[config.mk]
export PLATFORM = asap7
export DESIGN_NAME = seven_segment
export DESIGN_NICKNAME = d
export VERILOG_FILES = /design/src/rtl/seven_segment_pkg.sv /design/src/rtl/seven_segment.sv
export SDC_FILE = /design/constraint.sdc
export NUM_CORES = 1
export LEC_CHECK = 0
export BUFFER_PORTS_ARGS = -buffer_cell BUFx3_ASAP7_75t_R
export CORE_AREA = 2 2 6.1 6.3
export CORNER = WC
export DETAILED_ROUTE_END_ITERATION = 7
export DIE_AREA = 0 0 8.1 8.3
export HOLD_SLACK_MARGIN = 8.0
export RECOVER_POWER = 25
export REMOVE_ABC_BUFFERS = 1
export SYNTH_ARGS = -nofsm -noshare
export SYNTH_HDL_FRONTEND = slang
export SYNTH_SLANG_ARGS = --single-unit
export TNS_END_PERCENT = 20
[constraint.sdc]
# times in ps, capacitances in fF
create_clock -name clk -period 490 [get_ports clk]
set_input_delay 122.5 -clock clk [delete_from_list [all_inputs] [get_ports clk]]
set_output_delay 122.5 -clock clk [all_outputs]
set_load 0.5 [all_outputs]
[src/rtl/seven_segment_pkg.sv]
// Shared seven-segment glyph table and decode helper, reused by single- and
// multi-digit display drivers.
package seven_segment_pkg;

  localparam int unsigned SEG_A = 0;
  localparam int unsigned SEG_B = 1;
  localparam int unsigned SEG_C = 2;
  localparam int unsigned SEG_D = 3;
  localparam int unsigned SEG_E = 4;
  localparam int unsigned SEG_F = 5;
  localparam int unsigned SEG_G = 6;

  // Active-high patterns {g,f,e,d,c,b,a}, indexed by nibble value.
  localparam logic [6:0] SEG_LUT [16] = '{
    7'h3F, 7'h06, 7'h5B, 7'h4F, 7'h66, 7'h6D, 7'h7D, 7'h07,
    7'h7F, 7'h6F, 7'h77, 7'h7C, 7'h39, 7'h5E, 7'h79, 7'h71
  };

  function automatic logic [6:0] hex_to_seg(input logic [3:0] n);
    return SEG_LUT[n];
  endfunction

endpackage

[src/rtl/seven_segment.sv]
// Registered hex-to-seven-segment decoder for one digit; outputs come straight
// from flops, one clock after the nibble is sampled.
module seven_segment
  import seven_segment_pkg::*;
#(
  parameter bit ACTIVE_LOW = 1'b0
) (
  input  logic clk,
  input  logic reset,
  input  logic A,
  input  logic B,
  input  logic C,
  input  logic D,
  output logic a,
  output logic b,
  output logic c,
  output logic d,
  output logic e,
  output logic f,
  output logic g
);

  // All segments dark in the selected polarity.
  localparam logic [6:0] SEG_OFF = ACTIVE_LOW ? '1 : '0;

  logic [6:0] seg_d;
  logic [6:0] seg_q;

  always_comb begin
    seg_d = hex_to_seg({A, B, C, D});
    if (ACTIVE_LOW) begin
      seg_d = ~seg_d;
    end
  end

  always_ff @(posedge clk or posedge reset) begin
    if (reset) begin
      seg_q <= SEG_OFF;
    end else begin
      seg_q <= seg_d;
    end
  end

  assign a = seg_q[SEG_A];
  assign b = seg_q[SEG_B];
  assign c = seg_q[SEG_C];
  assign d = seg_q[SEG_D];
  assign e = seg_q[SEG_E];
  assign f = seg_q[SEG_F];
  assign g = seg_q[SEG_G];

endmodule

== Word level (Yosys, flattened, before mapping) ==
Memories as Yosys holds them, arrays and structs flattened. A register that Yosys moved wholly into a read port is not among the register bits.
Cells that the tools add are included.
W data, S select, Z words.

* Output and inout port bits: 7
* Bits in read-only memories: 112
* Register bits: 0
* Memories kept: 1

{| class="wikitable"
|+ Memory list
! memory !! words !! width !! rd ports !! clocked after memory_dff !! write ports !! line !! source
|-
| (name not given) || 16 || 7 || 1 || 1 || 0 || seven_segment_pkg.sv:20 || <nowiki>return SEG_LUT[n];</nowiki>
|}

* Bitwise gates (word level): 1

{| class="wikitable"
|+ Operators by type and width
! operator !! number
|-
| $not A4 Y5 || 1
|}

== Longest topological paths before layout ==
Gate-level depths: netlist (run 1).

* Word-level depth: 1
* Gate-level depth with buffers: 5
* Depth with buffers taken out: 3

== Worst setup path before layout (run 1) ==
No wires, ideal clock.

* Kind: input-to-reg
* Start: in B
* End: reg seg_q[1]
* Library setup time: 10.9 ps
* Data arrival time: 305.6 ps
* Path slack: 173.4 ps
* Stages on the path: 5
* Cells stage by stage: BUFx5 -> INVx4 -> OR4x1 -> OA211x2 -> BUFx3

* Word-level cells in the longest chain between the ends: 1

{| class="wikitable"
|+ Ends and longest elaborated chain
! item !! line !! source
|-
| start: declaration || seven_segment.sv:11 || <nowiki>input logic B,</nowiki>
|-
| $not A4 Y5 (not written as such) || seven_segment_pkg.sv:20 ||
|-
| end: declaration || seven_segment.sv:27 || <nowiki>logic [6:0] seg_q;</nowiki>
|}

Every way passes these cells.

== Worst setup path in the final report (run 1) ==
* Start: reg seg_q[1]
* End: out b

{| class="wikitable"
|+ RTL lines
! item !! line !! source
|-
| end: declaration || seven_segment.sv:15 || <nowiki>output logic b,</nowiki>
|}

No word-level cell between the ends.

==> metrics.cfg, run 1 <==
[sta]
tns_ps=0
period_minus_slack_ps=303
slew_violations=0
max-slew-margin-rel_pct=73.3
hold_viol=0
rsz0062_at_grt=no
finalCritPeriodShare_pct=61.8
worstMarginPinSlew_ps=85.5
finalSetupViolations=0
fmax_mhz=3300

[placed_design]
port_buffers=12
place_congestion=0.499
hpwl_um=88.4
dp.cells=96

[logic_synthesis]
syn-cell-area_um2=6.58
synth_top_area_cell=DFFASRHQNx1
syn_avg_cell_area_um2=0.126
ys_top_cells_by_count=11 x INVx1, 7 x DFFASRHQNx1, 7 x OR3x1, 5 x OA211x2, 3 x OR4x1
synth.most_common_cell=INVx1
yosysWarnings=1
synth.area.top_cells=DFFASRHQNx1 40%, OR3x1 9.3%, OA211x2 8.9%, INVx1 7.3%, OR4x1 4.7%
synth_top_area_share_pct=40.4
ys_seq_area_share_pct=40.4
ys.flop_type=DFFASRHQNx1
ys_seq_elements=7
syn_inst=52
postSynth.asyncResetShare_pct=100
synth_cell_types=19

[clock_tree]
path_clk_slew_ps=21
cts_tree=built
cts_made_buffers=3
cts_setup_buffers=0
cts-resized-gates=0
ctsHtreeMaxLevel=1
cts_buffer_depth=2
cts-root-buf=BUFx2
clock_sinks=7
holdBufCountCts=0

[outcome]
status=complete, no violations

[floorplan]
num_rows=15
die_x_um=8.10
die_area_um2=67.2
initial_core_util_pct=40.6
ios=13
fp.dieH_um=8.30
placeableCoreArea_um2=16.2

[drt]
route.m3.wl_um=45
wirelength_m2_um=44
drt-initial-drc-count=1
first_pass_iters=2
wl_per_cell_um=1.03
wl_m4_um=8
finalWirelength_um=103
vias=474
ant_nets=0
drc_errors=0
via_per_inst=4.74

[critical_path]
required_ps=368
arrival_ps=180
cp-start-kind=flop
path_class=reg2out
crit_family=flip-flops
cp-end-kind=primary output
cp_max_fo=1
cpPeakStageDelay_ps=85
cpMaxStageDelayCell=DFFASRHQNx1
cp_cell_sequence=INVx1, BUFx3
path_buf_inv=2

[job]
drv_cap=0

[global_route]
grt-ovfl-total=0
grt_pass1_wl_um=177
track_usage_pct=2.00
grt_pass1_vias=407
grt_max_degree=13

[pwr]
cellPowerDensity_mw_per_mm2=3770
vdd_drop_max_mv=0.787
power_leakage_nw=76.8

[finish]
drive_gt1_share_pct=41.4
diodes=0
areaGrowthSynthToFinish_pct=30.8
largest_reg_flops=7
largestRegisters=seg_q: 7 flops
top_register=seg_q
fin_nets=77
instances_no_fill=100

[min_path]
hold_path.class=in2async

-- per-layer routing --
| layer | GRT usage [%] | share of wire [%] | vias to the layer above |
|---|---|---|---|
| M5 | 1.74 | 3.9 | 0 |
| M1 | - | - | 201 |
| M4 | 0.480 | 7.8 | 3 |
| M3 | 3.30 | 44 | 19 |
| M6 | 0 | 0 | 0 |
| M7 | 0 | 0 | - |
| M2 | 4.38 | 43 | 251 |
-- per-stage QoR --
step	utilization [%]	hold WS [ps]	total power, mW	setup WS (ps)	area [um^2]
2_1_floorplan	-	114	0.0182	217	6.40
4_1_cts	53.2	82.6	0.0328	185	8.62
5_1_grt	53.2	86.6	0.0336	180	8.60
3_3_place_gp	51.4	146	0.0221	159	8.33
6_report	53.2	84.7	0.0324	187	8.60
3_5_place_dp	51.4	146	0.0221	161	8.33
-- layout make-up --
cell class | instances | area (um^2)
tap | 30 | 0.875
multi-input combinational | 28 | 2.87
fill | 101 | 7.58
clock buffer | 4 | 0.292
inverter | 12 | 0.569
tie | 7 | 0.306
timing repair buffer | 12 | 1.04
sequential | 7 | 2.65
-- where the power goes --
group | leakage [nW] | internal [mW] | switching (mW)
clock | 3.77 | 0.00637 | 0.00433
sequential | 19.1 | 0.0128 | 0.000285
combinational | 54.0 | 0.00459 | 0.00397
-- cell usage in the layout, fill, tap and decap left out --
cell,count
OA211x2,5
NAND2x1,2
AO21x1,1
XOR2x2,1
BUFx3,11
BUFx2,5
MAJx2,1
OR4x2,2
OR4x1,3
INVx1,11
DFFASRHQNx1,7
AOI21x1,1
AND2x2,1
OA21x2,2
AND3x1,2
TIEHIx1,7
OR3x1,7
INVx4,1
-- logic make-up (layout without fill, tap and decap cells) --
kind of cell	after synthesis	in the layout	share of synthesized area [%]
XOR/XNOR	1	1	2.44
flip-flops	7	7	40.4
other	1	7	0.665
AND/OR/NAND/NOR	17	17	24.2
buffers and inverters	16	28	15.3
adder cells (fa/ha/maj)	1	1	2.00
AO/OA/AOI/OAI	9	9	15.1
-- final timing paths --
kind | cells after the start | endpoint | slack [ps] | from
setup / recovery | 2 | b | 187 | seg_q[1]
hold / removal | 2 | seg_q[1] | 85 | reset
max in group asynchronous | 2 | seg_q[2] | 380 | reset
min in group clk | 2 | seg_q[4] | 97 | D
Note: power is estimated with default switching activity, not from simulation.
==> run 2, diff against run 1 <==
clock period = 299 ps   (was 490 ps; I/O delays follow)
==> metrics.cfg, run 2 (synthesis results as in run 1) <==
[pwr]
p_total_uw=53.4
power.internal_uw=39.1
pwr-share-clk_pct=33.0
power_leakage_nw=77.8
vdd_drop_max_mv=1.45
seq_power_share_pct=40.2
cellPowerDensity_mw_per_mm2=6160
p_sw_share_pct=26.7
power.switching_uw=14.3
pwr-share-comb_pct=26.8

[floorplan]
die_area_um2=67.2
initial_core_util_pct=40.6
placeableCoreArea_um2=16.2
num_rows=15
die_x_um=8.10
fp.dieH_um=8.30
ios=13

[finish]
diodes=0
largestRegisters=seg_q: 7 flops
fin_nets=78
layout_common_cells=11 x INVx1, 11 x BUFx3, 7 x OR3x1, 7 x DFFASRHQNx1, 7 x TIEHIx1
drive_gt1_share_pct=42.3
largest_reg_flops=7
areaGrowthSynthToFinish_pct=31.9
utilization_pct=53.6
top_register=seg_q

[drt]
first_pass_iters=2
drc_errors=0
via_per_inst=4.66
ant_nets=0
vias=471
drt-initial-drc-count=2
wl_per_cell_um=1.05
finalWirelength_um=106

[sta]
hold_viol=0
fmax_mhz=3900
finalCritPeriodShare_pct=85.7
period_minus_slack_ps=256
finalSetupViolations=0
worstMarginPinSlew_ps=86.9
slew_violations=0
max-slew-margin-rel_pct=72.9
rsz0062_at_grt=no
tns_ps=0

[critical_path]
arrival_ps=181
cp-end-kind=primary output
crit_start=seg_q[4]
cp_cell_sequence=INVx1, BUFx3
required_ps=224
cpMaxStageDelayCell=DFFASRHQNx1
crit_family=flip-flops
cpPeakStageDelay_ps=85
path_buf_inv=2
path_class=reg2out
cp_max_fo=1
cp-start-kind=flop

[clock_tree]
cts_made_buffers=3
ctsHtreeMaxLevel=1
path_clk_slew_ps=21
clock_sinks=7
cts_setup_buffers=0
holdBufCountCts=0
cts-resized-gates=0
cts_tree=built
cts-root-buf=BUFx2
cts_buffer_depth=2

[placed_design]
place_congestion=0.507
port_buffers=12
hpwl_um=88.8

[global_route]
grt_pass1_wl_um=176
grt-ovfl-total=0
grt_pass1_vias=435
track_usage_pct=2.02
grt_max_degree=13

[job]
drv_cap=0

[outcome]
status=complete, no violations

[min_path]
hold_path.class=in2async

run 2: cell count changes in the layout (fill, tap and decap cells not counted), sizes merged:
cell / before / now
BUF: 16 / 17
run 2: cell type report:
cell class,instances,area (um^2)
fillers,100,7.51
repair buffers,13,1.11
tie cells,7,0.306
clock buffers,4,0.292
inverters,12,0.569
multi-input cells,28,2.87
well taps,30,0.875
flip-flops and latches,7,2.65
run 2: final timing paths:
kind	depth (start not counted)	to	slack, ps
max	2	e	43
min	2	seg_q[4]	37
max in group asynchronous	2	seg_q[2]	238
min in group clk	2	seg_q[5]	72
run 2: stage by stage:
step	hold slack, ps	instances	area [um^2]	worst slack [ps]
after floorplan	66.6	54	6.40	73.8
after global placement	98.0	97	8.40	24.4
after detailed placement	97.7	97	8.40	21.2
after CTS	34.2	101	8.69	39.8
after global routing	37.5	101	8.68	35.0
final	36.6	101	8.68	42.8
run 2: per-layer routing:
layer	global-route usage (%)	routed length, um	up-vias
M2	3.80	43	248
M4	0.840	11	5
M3	3.48	45	15
M5	1.93	5	0
M6	0	0	0
M7	0	0	-
M1	-	-	203
run 2: power by group through the flow:
stage	clock network [mW]	registers (mW)	logic (mW)
2_1_floorplan	0	0.0218	0.00793
3_3_place_gp	0	0.0218	0.0145
3_5_place_dp	0	0.0219	0.0145
4_1_cts	0.0178	0.0215	0.0145
5_1_grt	0.0188	0.0215	0.0151
6_report	0.0176	0.0215	0.0143
